`src/rtl/fifo_pkg.sv`:
```
// Shared constants and helpers for the parameterised FIFO.
// Holds default word width/depth and the pointer-width function.
package fifo_pkg;

    localparam int FIFO_DATA_W = 8;
    localparam int FIFO_DEPTH  = 16;

    // ceil(log2(n)); n is a power of two >= 4 for this FIFO
    function automatic int ptr_w(input int n);
        int w;
        w = 0;
        for (int i = 0; i < 31; i++) begin
            if ((1 << i) < n) w = i + 1;
        end
        return w;
    endfunction

endpackage

```
`src/rtl/fifo_mem.sv`:
```
// Simple dual-port storage for the FIFO: one write port, one
// registered read port, no reset. Ports: clk, we/waddr/wdata,
// re/raddr, rdata (updated only on re, otherwise holds).
module fifo_mem #(
    parameter int DATA_W = 8,
    parameter int AW     = 4
) (
    input  logic              clk,
    input  logic              we,
    input  logic [AW-1:0]     waddr,
    input  logic [DATA_W-1:0] wdata,
    input  logic              re,
    input  logic [AW-1:0]     raddr,
    output logic [DATA_W-1:0] rdata
);

    logic [DATA_W-1:0] mem [0:(1<<AW)-1];

    // Nonblocking read of mem gives old data on a same-address write.
    always_ff @(posedge clk) begin
        if (we) mem[waddr] <= wdata;
        if (re) rdata <= mem[raddr];
    end

endmodule

```
`src/rtl/fifo_param.sv`:
```
// Parameterised synchronous FIFO with registered read data and flags.
// Ports: clk, rst (sync, active-high), W_en/W_data, R_en/R_data/R_valid,
// Empty, Full, Almost_empty, Almost_full, Count.
// Define FIFO_PARAM_ERR_EN to add Err_clr input and sticky
// Overflow/Underflow outputs.
module fifo_param
    import fifo_pkg::*;
#(
    parameter int DATA_W   = FIFO_DATA_W,
    parameter int DEPTH    = FIFO_DEPTH,
    parameter int AF_LEVEL = DEPTH - 2,
    parameter int AE_LEVEL = 2,
    localparam int AW      = ptr_w(DEPTH)
) (
    input  logic              clk,
    input  logic              rst,
    input  logic              W_en,
    input  logic [DATA_W-1:0] W_data,
    input  logic              R_en,
`ifdef FIFO_PARAM_ERR_EN
    input  logic              Err_clr,
    output logic              Overflow,
    output logic              Underflow,
`endif
    output logic [DATA_W-1:0] R_data,
    output logic              R_valid,
    output logic              Empty,
    output logic              Full,
    output logic              Almost_empty,
    output logic              Almost_full,
    output logic [AW:0]       Count
);

    localparam logic [AW:0] FULL_C = (AW+1)'(DEPTH);
    localparam logic [AW:0] AF_C   = (AW+1)'(AF_LEVEL);
    localparam logic [AW:0] AE_C   = (AW+1)'(AE_LEVEL);

    logic [AW:0]       w_ptr;
    logic [AW:0]       r_ptr;
    logic              wr_ok;
    logic              rd_ok;
    logic              data_ok;
    logic [DATA_W-1:0] mem_q;

    assign Count        = w_ptr - r_ptr;
    assign Empty        = (Count == '0);
    assign Full         = (Count == FULL_C);
    assign Almost_full  = (Count >= AF_C);
    assign Almost_empty = (Count <= AE_C);

    // Reset overrides any request in the same cycle.
    assign wr_ok = W_en && !Full && !rst;
    assign rd_ok = R_en && !Empty && !rst;

    always_ff @(posedge clk) begin
        if (rst) begin
            w_ptr   <= '0;
            r_ptr   <= '0;
            R_valid <= 1'b0;
            data_ok <= 1'b0;
        end else begin
            if (wr_ok) w_ptr <= w_ptr + 1'b1;
            if (rd_ok) r_ptr <= r_ptr + 1'b1;
            R_valid <= rd_ok;
            if (rd_ok) data_ok <= 1'b1;
        end
    end

    fifo_mem #(
        .DATA_W (DATA_W),
        .AW     (AW)
    ) u_mem (
        .clk   (clk),
        .we    (wr_ok),
        .waddr (w_ptr[AW-1:0]),
        .wdata (W_data),
        .re    (rd_ok),
        .raddr (r_ptr[AW-1:0]),
        .rdata (mem_q)
    );

    // Storage has no reset, so read data reads as zero until the
    // first read after reset reloads the memory output register.
    assign R_data = data_ok ? mem_q : '0;

`ifdef FIFO_PARAM_ERR_EN
    always_ff @(posedge clk) begin
        if (rst) begin
            Overflow  <= 1'b0;
            Underflow <= 1'b0;
        end else begin
            if (W_en && Full)       Overflow <= 1'b1;
            else if (Err_clr)       Overflow <= 1'b0;
            if (R_en && Empty)      Underflow <= 1'b1;
            else if (Err_clr)       Underflow <= 1'b0;
        end
    end
`endif

endmodule

```
`config.mk`:
```
export PLATFORM = ihp-sg13g2
export DESIGN_NAME = fifo_param
export DESIGN_NICKNAME = d
export VERILOG_FILES = /design/src/rtl/fifo_pkg.sv /design/src/rtl/fifo_mem.sv /design/src/rtl/fifo_param.sv
export SDC_FILE = /design/constraint.sdc
export NUM_CORES = 1
export LEC_CHECK = 0
export BUFFER_PORTS_ARGS = -buffer_cell sg13g2_buf_2
export CAP_MARGIN = 20
export CORE_MARGIN = 18
export CORE_UTILIZATION = 55
export CTS_CLUSTER_DIAMETER = 200
export CTS_CLUSTER_SIZE = 8
export DETAILED_ROUTE_END_ITERATION = 6
export PLACE_DENSITY = 0.79
export SETUP_SLACK_MARGIN = 0.3
export SYNTH_ARGS = -nofsm -noshare
export SYNTH_HDL_FRONTEND = slang
export SYNTH_SLANG_ARGS = --single-unit
export TNS_END_PERCENT = 1
```
`constraint.sdc`:
```
create_clock -name clk -period 1.8 [get_ports clk]
set_input_delay 0.27 -clock clk [delete_from_list [all_inputs] [get_ports clk]]
set_output_delay 0.27 -clock clk [all_outputs]
set_load 0.005 [all_outputs]
```
[Word-level counts from Yosys, hierarchy flattened]
Memory sizes are Yosys's and may differ from the RTL's. A register that Yosys moved wholly into a read port is not among the register bits.
Index checks and enable logic that the tools add are counted.
W data, S select, Z words.
Word-level totals
  output and inout bits: 18
  flip-flop bits (word level): 12
  word-level logic and storage cells: 22
  memories kept: 1
  input port bits: 12
  memory bits (writable): 128
Operators by class
  muxes and demuxes: 3
  reduce and logical (&&, ||, !) cells: 8
  order comparisons: 2
  add/subtract/negate cells: 3
  equal/unequal tests: 1
Memory list
  u_mem.mem: depth 16, bits a word 8, read ports 1, clocked after memory_dff 1, wr ports 1, line fifo_mem.sv:17  | logic [DATA_W-1:0] mem [0:(1<<AW)-1];
Operators with widths (number)
  $add A5 B1 Y5 const B: 2
  $mux W8: 1
  $eq A5 B5 Y1 const B: 1
  $ge A5 B4 Y1 const B: 1
  $le A5 B2 Y1 const B: 1
  $logic_not A5 Y1: 1
  $sub A5 B5 Y5: 1
  $logic_and A1 B1 Y1: 4
  $logic_not A1 Y1: 3
  $mux W1: 2

[Logic depth before layout (Yosys ltp)]
Gate-level depths: netlist (run 1).
  depth in word-level cells: 7
  depth in mapped cells: 11
  gate-level depth less buffers: 8

[Hierarchy]
From an unflattened synthesis (run 1), not the netlist that was laid out.
Second synthesis, totals
  cell total of the unflattened synthesis: 546
  area, all modules: 13537.0 um2
Modules (own cells, without submodules)
  fifo_mem: times used 1, area an instance 11762.5 um2, sequential area each 6662.5 um2, cells each 420
  fifo_param: times used 1, area an instance 1774.5 um2, sequential area each 587.9 um2, cells each 126

[Worst setup path after synthesis (run 1)]
No wires, ideal clock.
  path kind: register to register
  start point: register w_ptr[1]
  end point: memory u_mem.mem[4][0]
  buffers on the path: 4
  clock period less this slack: 1.472 ns
  stages on the path, launching flop included: 12
  setup time: 0.122 ns
  required time: 1.678 ns
  setup slack: 0.328 ns
  arrival: 1.350 ns
  cells stage by stage: dfrbpq_1 -> buf_8 -> nand2b_2 -> a221oi_1 -> or3_1 -> nand3_1 -> a21o_2 -> buf_8 -> buf_16 -> nand3_1 -> buf_4 -> mux2_1
Between the ends
  cells in the longest elaborated chain, start to end: 7
Ends and longest elaborated chain
  start: declaration: line fifo_param.sv:38  | logic [AW:0] w_ptr;
  start signal: assignment: line fifo_param.sv:62  | if (wr_ok) w_ptr <= w_ptr + 1'b1;
  $sub A5 B5 Y5: line fifo_param.sv:45  | assign Count = w_ptr - r_ptr;
  $eq A5 B5 Y1: line fifo_param.sv:47  | assign Full = (Count == FULL_C);
  $logic_not A1 Y1: line fifo_param.sv:52  | assign wr_ok = W_en && !Full && !rst;
  $logic_and A1 B1 Y1 (2 in a row): line fifo_param.sv:52
  $mux W1: line fifo_mem.sv:21  | if (we) mem[waddr] <= wdata;
  $mux W1 (not written as such): line fifo_mem.sv:21
  end: declaration: line fifo_mem.sv:17
Parallel ways exist; a longest one is shown, timed or not.

[Worst setup path in the final report (run 1)]
  start point: register r_ptr[0]
  end point: memory u_mem.mem[0][6]
Between the ends
  cells in the longest elaborated chain, start to end: 7
Ends and longest elaborated chain
  start: declaration: line fifo_param.sv:39  | logic [AW:0] r_ptr;
  start signal: assignment: line fifo_param.sv:63  | if (rd_ok) r_ptr <= r_ptr + 1'b1;
  $sub A5 B5 Y5: line fifo_param.sv:45
  $eq A5 B5 Y1: line fifo_param.sv:47
  $logic_not A1 Y1: line fifo_param.sv:52
  $logic_and A1 B1 Y1 (2 in a row): line fifo_param.sv:52
  $mux W1: line fifo_mem.sv:21
  $mux W1 (not written as such): line fifo_mem.sv:21
Every way passes these cells.

==> load_flow_metrics.sql, run 1 <==
INSERT INTO impl_metrics (metric_group, metric, value, unit) VALUES
('status', 'status', 'finished, violations left', ''),
('status', 'violations_in_the_final_reports', 'max-fanout violations', ''),
('clock_network', 'clock_transition_at_the_registers_of_the_reported_paths', '30', 'ps'),
('hold_path', 'min_delay_path_depth', '2', ''),
('routing', 'routed_via_count', '4566', ''),
('setup_path', 'timing.critical_path.to_type', 'flip-flop', ''),
('synth', 'post_synth_cell_types', '35', ''),
('clock_network', 'clk_root_buf', 'buf_8', ''),
('clock_network', 'tritoncts.num_buffers', '49', ''),
('floorplanning', 'tapCellCount', '0', ''),
('clock_network', 'insertion_delay', '370', 'ps'),
('cells_and_area', 'utilization', '0.703', ''),
('power', 'power-per-cell-area', '677', 'nW/um^2'),
('global_routing', 'largest_net_degree_at_the_start_of_global_routing', '17', ''),
('sta', 'pins_over_their_fanout_limit', '1', ''),
('sta', 'timing.fmax', '0.562', 'GHz'),
('hold_path', 'hold_path_startpoint', 'rst', ''),
('placed_design', 'place.detailed.hpwl', '16.2', 'mm'),
('floorplanning', 'ioPinCount', '30', ''),
('sta', 'timing_max_transition_violations_final', '0', ''),
('global_routing', 'antenna_violations_before_repair', '0', ''),
('cells_and_area', 'final_nets', '768', ''),
('placed_design', 'gpl.final_weighted_congestion', '0.453', ''),
('clock_network', 'clkSinkCount', '148', ''),
('routing', 'remaining_drc_errors', '0', ''),
('synth', 'ys.flop_type', 'dfrbpq_1', ''),
('setup_path', 'worst_ep_arrival_time', '2040', 'ps'),
('synth', 'syn_area', '13100', 'sq um'),
('floorplanning', 'rows', '40', ''),
('power', 'p_leak', '564', 'nW'),
('routing', 'drt_wl_total', '23.3', 'mm'),
('cells_and_area', 'layout_commonest_cell', 'tiehi', ''),
('sta', 'unrepaired_setup_endpoints_after_global_routing', 'yes', ''),
('sta', 'fin_worst_skew', '12.5', 'ps'),
('cells_and_area', 'num_antenna_cells', '0', ''),
('synth', 'synth_area_per_cell', '26.2', 'sq um'),
('cells_and_area', 'most_frequent_cells_in_the_layout', '148 x tiehi, 142 x dfrbpq_1, 140 x mux2_1, 51 x buf_1, 47 x buf_8', ''),
('routing', 'drt_first_iter_violations', '233', ''),
('sta', 'timing.slew.headroom', '0.844', ''),
('setup_path', 'cp_cell_sequence', 'nor2b_2, a221oi_1, buf_2, buf_2, nor3_2, o21ai_1, a21o_2, buf_4, buf_4, nand3_1, buf_8, buf_1, mux2_1', ''),
('routing', 'wl_per_cell', '30.4', 'microns'),
('global_routing', 'grt_first_pass_wirelength', '36.2', 'mm'),
('sta', 'final_worst_path_period_share', '0.989', ''),
('sta', 'final_critical_path_setup_slack', '19.1', 'ps'),
('setup_path', 'worst_path_required', '2060', 'ps'),
('placed_design', 'dpl.cell_count', '690', ''),
('sta', 'timing_worst_slew_pin_value', '391', 'ps'),
('routing', 'antenna_left', '0', ''),
('setup_path', 'worst-r2r-cell-count', '13', ''),
('setup_path', 'critical_path.startpoint_type', 'flip-flop', ''),
('sta', 'setup_viol', '0', ''),
('global_routing', 'globalRouteTotalUtil', '0.0886', ''),
('floorplanning', 'initial_core_util', '0.564', ''),
('setup_path', 'critical_path.slowest_cell', 'dfrbpq_2', ''),
('floorplanning', 'die_extent_in_y', '190', 'microns'),
('setup_path', 'r2r-start', 'r_ptr[0]', ''),
('clock_network', 'cts.htree.levels', '5', ''),
('setup_path', 'critical_path_class', 'reg -> reg', ''),
('synth', 'synthesis.instances', '500', ''),
('placed_design', 'port_buffers', '29', ''),
('floorplanning', 'core_region_area', '23200', 'sq um'),
('setup_path', 'setup.reg_to_reg.worst_slack', '20', 'ps'),
('placed_design', 'place_ws', '37.8', 'ps'),
('cells_and_area', 'fraction_of_final_layout_cells_sized_beyond_drive_strength_1', '0.166', ''),
('global_routing', 'grt_pass1_vias', '5034', ''),
('run', 'max_cap_violations', '0', ''),
('global_routing', 'grt.overflow.total', '0', ''),
('clock_network', 'tritoncts', 'built', ''),
('floorplanning', 'die_width', '190', 'microns'),
('clock_network', 'cts_hold_buffers', '0', ''),
('setup_path', 'critPathMaxStageDelay', '190', 'ps');
==> worst max-delay path by stage <==
stage          cells past startpoint              end     start  slack, ps
6_report                          13  u_mem.mem[0][6]  r_ptr[0]         20
5_1_grt                           10         Count[4]  r_ptr[0]       -110
4_1_cts                           10             Full  r_ptr[0]         10
3_5_place_dp                       6   u_mem.rdata[0]  r_ptr[0]         40
3_3_place_gp                       6   u_mem.rdata[0]  r_ptr[0]         40
2_1_floorplan                     11  u_mem.mem[4][0]  w_ptr[1]        330
==> worst max-delay path: cells and delay by family (launching register included) <==
kind | cells | cell delay, ps
flip-flops | 1 | 190
multiplexers | 1 | 130
AND/OR/NAND/NOR | 3 | 240
AO/OA/AOI/OAI | 3 | 450
buffers and inverters | 6 | 650
==> cell usage after synthesis (6+ instances only) <==
cell | n | area, sq um
a21oi_1 | 7 | 63.5
and2_1 | 11 | 99.8
buf_1 | 30 | 218
buf_4 | 12 | 174
buf_8 | 6 | 142
dfrbpq_1 | 148 | 7250
inv_1 | 8 | 43.5
mux2_1 | 140 | 2540
mux4_1 | 40 | 1520
nand3_1 | 8 | 72.6
nand4_1 | 6 | 65.3
nor2_1 | 12 | 87.1
nor2b_1 | 7 | 63.5
nor3_1 | 7 | 63.5
o21ai_1 | 10 | 90.7
xnor2_1 | 8 | 116
==> metal layers <==
metal | GRT usage | wire (microns) | vias up | part of all wire
Metal1 | - | - | 2356 | -
Metal2 | 0.220 | 12300 | 2112 | 0.53
Metal3 | 0.141 | 10400 | 96 | 0.45
Metal4 | 0.00222 | 562 | 2 | 0.024
Metal5 | 0 | 3 | - | 0.00013
==> cell families after synthesis <==
group | count (synthesis) | synth area share
and+or+nand+nor | 78 | 0.0583
buffers and inverters | 64 | 0.0524
other | 1 | 0.000554
muxes | 180 | 0.310
DFF | 148 | 0.554
AOI/OAI and AO/OA | 20 | 0.0148
xor gates and xnor gates | 9 | 0.00998
==> repair_timing <==
action                                  in CTS  in global routing
endpoints found under the setup margin     153                155
setup buffers                               13                  2
gates resized for setup                     12                 28
pin swaps                                    7                  7
==> sequential cells by signal, indices dropped and copies added, names as in the netlist <==
signal	count
w_ptr	5
u_mem.mem	128
R_valid	1
data_ok	1
u_mem.rdata	8
r_ptr	5
==> area by class of cell <==
class                           instances  area (sq um)
Clock buffer                           49          1500
Inverter                               10          72.6
Multi-Input combinational cell        287          5180
Fill cell                             939          6890
Sequential cell                       148          7260
Tie cell                              148          1070
Timing Repair Buffer                  112          1180
Clock inverter                         12          65.3
==> where the power goes <==
group / internal, mW / switching [mW]
combinational: 1.17 / 0.757
clock: 2.65 / 1.18
sequential: 5.12 / 0.179
total: 8.94 / 2.11
Note: power is estimated with default switching activity, not from simulation.
==> inputs of run 2 (changes only) <==
PLACE_DENSITY = 0.86   (was 0.79)
==> run 2 against run 1 <==
The run still ends with max-fanout violations unresolved. Clock skew decreased by 5.6 ps. Setup slack got worse by 9.1 ps. Non-clock buffer count up 4. Fmax down 0.51%. Utilization rose by 0.44 points. Largest power group unchanged.
==> load_flow_metrics.sql, run 2 (synthesis gave the netlist of run 1 again) <==
INSERT INTO impl_metrics (metric_group, metric, value, unit) VALUES
('sta', 'fin_worst_skew', '6.86', 'ps'),
('routing', 'drt_wl_total', '25.2', 'mm'),
('cells_and_area', 'reg.largest.list', 'u_mem.mem: 128 flops, u_mem.rdata: 8 flops', ''),
('setup_path', 'worst_path_required', '1530', 'ps'),
('sta', 'pins_over_their_fanout_limit', '1', ''),
('run', 'max_cap_violations', '0', ''),
('routing', 'top_layer_used', 'Metal4', ''),
('cells_and_area', 'fraction_of_final_layout_cells_sized_beyond_drive_strength_1', '0.181', ''),
('placed_design', 'gpl.final_weighted_congestion', '0.475', ''),
('routing', 'drt_first_iter_violations', '421', ''),
('setup_path', 'timing.critical_path.to_type', 'output port', ''),
('sta', 'timing_worst_slew_pin_value', '549', 'ps'),
('clock_network', 'insertion_delay', '370', 'ps'),
('sta', 'period_minus_slack', '1790', 'ps'),
('global_routing', 'grt.overflow.total', '0', ''),
('hold_path', 'type_of_the_tightest_min_delay_check', 'in -> reg', ''),
('cells_and_area', 'num_antenna_cells', '0', ''),
('global_routing', 'grt_pass1_vias', '4937', ''),
('floorplanning', 'rows', '40', ''),
('setup_path', 'critPathMaxFanout', '5', ''),
('floorplanning', 'die_width', '190', 'microns'),
('floorplanning', 'die_extent_in_y', '190', 'microns'),
('routing', 'drt-metal2-wl', '13.8', 'mm'),
('clock_network', 'ctsLongestPathBuffers', '3', ''),
('routing', 'antenna_left', '0', ''),
('routing', 'dr_wl_metal3', '9.95', 'mm'),
('cells_and_area', 'post_layout_nonfiller_instances', '770', ''),
('status', 'status', 'finished, violations left', ''),
('placed_design', 'dpl.cell_count', '691', ''),
('setup_path', 'critical_path.startpoint_type', 'flip-flop', ''),
('placed_design', 'port_buffers', '29', ''),
('setup_path', 'critical_path_class', 'reg -> out', ''),
('floorplanning', 'ioPinCount', '30', ''),
('global_routing', 'antenna_violations_before_repair', '0', ''),
('global_routing', 'largest_net_degree_at_the_start_of_global_routing', '17', ''),
('clock_network', 'clkSinkCount', '148', ''),
('cells_and_area', 'final_nets', '772', ''),
('sta', 'timing.fmax', '0.559', 'GHz'),
('setup_path', 'worst_ep_arrival_time', '1520', 'ps'),
('global_routing', 'grt_first_pass_wirelength', '37.2', 'mm'),
('placed_design', 'place.detailed.hpwl', '16.3', 'mm'),
('routing', 'wl_metal4', '1.39', 'mm'),
('clock_network', 'clk_root_buf', 'buf_8', ''),
('power', 'design_power_total', '11.1', 'mW'),
('status', 'violations_in_the_final_reports', 'max-fanout violations', ''),
('cells_and_area', 'area_delta_synth_final', '25.5', '%'),
('sta', 'final-hold-violation-count', '0', ''),
('floorplanning', 'core_region_area', '23200', 'sq um'),
('power', 'power-per-cell-area', '675', 'nW/um^2'),
('floorplanning', 'tapCellCount', '0', ''),
('routing', 'firstDrtPassIters', '4', ''),
('routing', 'routed_via_density', '6.31', ''),
('cells_and_area', 'top_register', 'u_mem.mem', ''),
('cells_and_area', 'most_frequent_cells_in_the_layout', '148 x tiehi, 144 x dfrbpq_1, 140 x mux2_1, 50 x buf_8, 47 x buf_1', ''),
('routing', 'routed_via_count', '4856', ''),
('sta', 'timing.slew.headroom', '0.781', ''),
('sta', 'setup_viol', '0', ''),
('clock_network', 'tritoncts.num_buffers', '49', ''),
('cells_and_area', 'number_of_flip_flops_in_the_largest_register', '128', ''),
('cells_and_area', 'layout_commonest_cell', 'tiehi', ''),
('sta', 'unrepaired_setup_endpoints_after_global_routing', 'yes', ''),
('power', 'worst_ir_drop_vdd', '9.68', 'mV'),
('floorplanning', 'initial_core_util', '0.564', ''),
('clock_network', 'tritoncts', 'built', ''),
('global_routing', 'globalRouteTotalUtil', '0.0921', ''),
('floorplanning', 'dieArea', '36200', 'sq um'),
('sta', 'final_worst_path_period_share', '0.994', ''),
('clock_network', 'clock_transition_at_the_registers_of_the_reported_paths', '30', 'ps'),
('clock_network', 'cts.htree.levels', '5', ''),
('sta', 'holdWs', '110', 'ps'),
('routing', 'remaining_drc_errors', '0', ''),
('sta', 'timing_max_transition_violations_final', '0', ''),
('power', 'p_leak', '567', 'nW'),
('routing', 'wl_per_cell', '32.7', 'microns');
[run 2: cell types whose count changed in the layout (fill, tap and decap cells not counted), moves of 2 or more]
cell / previous run / this run
nor3_1: 6 / 4
buf_1: 51 / 47
nor3_2: 2 / 4
dfrbpq_1: 142 / 144
buf_8: 47 / 50
dfrbpq_2: 6 / 4
a21oi_2: 0 / 2
a21oi_1: 7 / 5
buf_4: 9 / 7
buf_2: 38 / 45
[run 2: power by group]
| part | switching [mW] | internal [mW] |
|---|---|---|
| Clock | 1.16 | 2.65 |
| Combinational | 0.774 | 1.21 |
| Sequential | 0.170 | 5.12 |
| Total | 2.10 | 8.98 |
[run 2: critical path, cell delays in order (launching register included)]
cell	delay (ps)
dfrbpq_2	190
nand2b_2	120
a221oi_1	160
buf_2	140
or3_1	100
nand3_1	120
a21o_2	220
inv_4	40
buf_8	70
[run 2: final timing paths]
check,start,endpoint,slack (ps),depth (start not counted)
worst min-delay path,W_data[3],u_mem.mem[9][3],110,2
worst max-delay path,r_ptr[1],Full,10,8
worst min register to register,u_mem.rdata[6],u_mem.rdata[6],310,1
worst max register to register,r_ptr[1],u_mem.mem[5][4],40,11
[run 2: per-stage QoR]
stage	cell area, sq um	setup TNS, ps	util	setup WS [ps]
2_1_floorplan	14200	0	-	328
3_3_place_gp	14500	0	0.623	59.5
3_5_place_dp	14500	0	0.623	0.532
4_1_cts	16200	0	0.698	76.7
5_1_grt	16400	-432	0.708	-68.1
6_report	16400	0	0.708	9.98
[run 2: cell type report]
cell class | instances | area [sq um]
clock buffer | 49 | 1500
tie | 148 | 1070
clock inverter | 12 | 65.3
sequential | 148 | 7260
fill | 910 | 6790
timing repair buffer | 116 | 1250
inverter | 10 | 61.7
multi-input combinational | 287 | 5220
[run 2: routing by layer]
layer / vias to the layer above / track usage
Metal1: 2370 / -
Metal2: 2298 / 0.246
Metal3: 188 / 0.130
Metal4: 0 / 0.00593
Metal5: - / 0
[run 2: what timing repair did]
item                       4_1_cts  5_1_grt
pin swaps                       12       16
hold buffers                     0        0
gates resized for setup         15       40
setup endpoints to repair      149      155
setup buffers                   14        4
==> inputs of run 3 (changes only) <==
RECOVER_POWER = 100   (was default)
==> run 3 against run 2 <==
The flow still finishes with violations (max-fanout violations). Non-clock buffer count unchanged. Sequential share of layout area up 0.058 points. Sequential cell count unchanged. Die area unchanged. Via count up 0.39%. Critical path type unchanged. Critical endpoint unchanged. Largest power group unchanged.
==> load_flow_metrics.sql, run 3 (synthesis gave the netlist of run 1 again) <==
INSERT INTO impl_metrics (metric_group, metric, value, unit) VALUES
('status', 'status', 'finished, violations left', ''),
('status', 'violations_in_the_final_reports', 'max-fanout violations', ''),
('clock_network', 'cts.htree.levels', '5', ''),
('floorplanning', 'rows', '40', ''),
('cells_and_area', 'layout.cell_area.non_filler', '16400', 'sq um'),
('power', 'p_leak', '566', 'nW'),
('cells_and_area', 'most_frequent_cells_in_the_layout', '148 x tiehi, 144 x dfrbpq_1, 140 x mux2_1, 59 x buf_1, 50 x buf_8', ''),
('floorplanning', 'die_extent_in_y', '190', 'microns'),
('power', 'power_switching_share', '0.190', ''),
('setup_path', 'worst_ep_arrival_time', '1520', 'ps'),
('cells_and_area', 'area_delta_synth_final', '25.3', '%'),
('sta', 'unrepaired_setup_endpoints_after_global_routing', 'yes', ''),
('routing', 'drt-metal2-wl', '13.9', 'mm'),
('global_routing', 'grt.overflow.total', '0', ''),
('floorplanning', 'tapCellCount', '0', ''),
('routing', 'remaining_drc_errors', '0', ''),
('setup_path', 'timing.critical_path.to_type', 'output port', ''),
('routing', 'firstDrtPassIters', '5', ''),
('placed_design', 'placement.cell_area', '14500', 'sq um'),
('clock_network', 'tritoncts', 'built', ''),
('routing', 'wl_metal4', '1.39', 'mm'),
('sta', 'timing.slew.headroom', '0.786', ''),
('power', 'power_frac_clock', '0.345', ''),
('sta', 'timing.fmax', '0.559', 'GHz'),
('routing', 'routed_via_count', '4875', ''),
('sta', 'fin_worst_skew', '5.30', 'ps'),
('setup_path', 'worst-r2r-cell-count', '11', ''),
('power', 'worst_ir_drop_vdd', '9.69', 'mV'),
('sta', 'setup_viol', '0', ''),
('clock_network', 'insertion_delay', '370', 'ps'),
('hold_path', 'hold_path_startpoint', 'W_data[3]', ''),
('setup_path', 'crit-reg2reg-capture', 'u_mem.mem[5][2]', ''),
('routing', 'wl_per_cell', '32.8', 'microns'),
('clock_network', 'clk_root_buf', 'buf_8', ''),
('sta', 'final-hold-violation-count', '0', ''),
('floorplanning', 'initial_core_util', '0.564', ''),
('placed_design', 'place.detailed.hpwl', '16.3', 'mm'),
('setup_path', 'r2r-start', 'r_ptr[1]', ''),
('clock_network', 'tritoncts.num_buffers', '49', ''),
('routing', 'antenna_left', '0', ''),
('run', 'max_cap_violations', '0', ''),
('power', 'seqPwrFrac', '0.477', ''),
('setup_path', 'critical_path.startpoint_type', 'flip-flop', ''),
('hold_path', 'whs_endpoint', 'u_mem.mem[9][3]', ''),
('global_routing', 'antenna_violations_before_repair', '0', ''),
('clock_network', 'cts_hold_buffers', '0', ''),
('global_routing', 'largest_net_degree_at_the_start_of_global_routing', '17', ''),
('routing', 'drt_wl_total', '25.2', 'mm'),
('power', 'power-per-cell-area', '675', 'nW/um^2'),
('cells_and_area', 'top_register', 'u_mem.mem', ''),
('cells_and_area', 'layout_commonest_cell', 'tiehi', ''),
('power', 'power_internal', '8.96', 'mW'),
('setup_path', 'worst_path_required', '1530', 'ps'),
('sta', 'timing_worst_slew_pin_value', '536', 'ps'),
('power', 'comb_power_share', '0.178', ''),
('placed_design', 'gpl.final_weighted_congestion', '0.475', ''),
('global_routing', 'grt_pass1_vias', '4937', ''),
('floorplanning', 'die_width', '190', 'microns'),
('routing', 'drt_first_iter_violations', '383', ''),
('cells_and_area', 'num_antenna_cells', '0', ''),
('clock_network', 'clock_transition_at_the_registers_of_the_reported_paths', '30', 'ps'),
('setup_path', 'setup.reg_to_reg.worst_slack', '40', 'ps'),
('cells_and_area', 'final_nets', '772', ''),
('floorplanning', 'dieArea', '36200', 'sq um'),
('sta', 'final_worst_path_period_share', '0.993', ''),
('placed_design', 'port_buffers', '29', ''),
('hold_path', 'min_delay_path_depth', '2', ''),
('setup_path', 'critical_path_class', 'reg -> out', ''),
('routing', 'top_layer_used', 'Metal4', ''),
('clock_network', 'clkSinkCount', '148', ''),
('hold_path', 'type_of_the_tightest_min_delay_check', 'in -> reg', ''),
('sta', 'timing_max_transition_violations_final', '0', ''),
('global_routing', 'grt_first_pass_wirelength', '37.2', 'mm'),
('sta', 'pins_over_their_fanout_limit', '1', ''),
('power', 'p_sw', '2.11', 'mW'),
('cells_and_area', 'number_of_flip_flops_in_the_largest_register', '128', ''),
('floorplanning', 'ioPinCount', '30', ''),
('clock_network', 'ctsLongestPathBuffers', '3', ''),
('global_routing', 'globalRouteTotalUtil', '0.0921', ''),
('routing', 'dr_wl_metal3', '9.96', 'mm'),
('floorplanning', 'core_region_area', '23200', 'sq um'),
('sta', 'fin_tns_setup', '0', 'ps'),
('setup_path', 'critPathMaxFanout', '5', ''),
('sta', 'period_minus_slack', '1790', 'ps'),
('cells_and_area', 'reg.largest.list', 'u_mem.mem: 128 flops, u_mem.rdata: 8 flops', ''),
('routing', 'routed_via_density', '6.33', ''),
('cells_and_area', 'fraction_of_final_layout_cells_sized_beyond_drive_strength_1', '0.165', '');
run 3: through the flow:
step / instances / hold WS (ps) / power, mW / utilization / worst slack (ps)
after global placement: 691 / 307 / 7.01 / 0.623 / 59.5
after detailed placement: 691 / 309 / 7.07 / 0.623 / 0.532
final: 770 / 111 / 11.1 / 0.707 / 11.8
after CTS: 766 / 89.1 / 11.0 / 0.698 / 76.7
after global routing: 770 / 92.8 / 11.4 / 0.707 / -68.1
after floorplan: 647 / 298 / 6.66 / - / 328
run 3: what timing repair did:
action                                  in CTS  in global routing
gates cloned                                 0                  0
setup buffers                               14                  4
pin swaps                                   12                 16
endpoints found under the setup margin     149                155
resized for setup                           15                 40
run 3: how the worst max path moves through the flow:
stage                      end     start  slack [ps]
2_1_floorplan  u_mem.mem[4][0]  w_ptr[1]         330
5_1_grt                   Full  w_ptr[1]         -70
4_1_cts                   Full  r_ptr[1]          80
6_report                  Full  r_ptr[1]          10
3_5_place_dp   u_mem.mem[5][5]  r_ptr[0]         0.5
3_3_place_gp   u_mem.mem[5][1]  r_ptr[0]          60
run 3: critical path: stages, from the launching register on:
cell	delay [ps]
dfrbpq_2	190
nand2b_2	110
a221oi_1	160
buf_2	140
or3_1	100
nand3_1	120
a21o_2	220
inv_4	40
buf_8	70
run 3: layer usage:
layer / vias up / track usage
Metal1: 2372 / -
Metal2: 2312 / 0.246
Metal3: 191 / 0.130
Metal4: 0 / 0.00593
Metal5: - / 0
run 3: layout make-up:
class	count	area [sq um]
timing repair buffer	116	1230
inverter	10	61.7
tie	148	1070
fill	917	6810
clock buffer	49	1500
multi-input combinational	287	5220
clock inverter	12	65.3
sequential	148	7260
run 3: power groups by stage:
stage | clock network (mW) | logic [mW] | registers [mW]
after floorplan | 0 | 1.42 | 5.25
after global placement | 0 | 1.72 | 5.29
after detailed placement | 0 | 1.76 | 5.31
after CTS | 3.83 | 1.87 | 5.29
after global routing | 4.00 | 2.09 | 5.32
final | 3.82 | 1.97 | 5.29
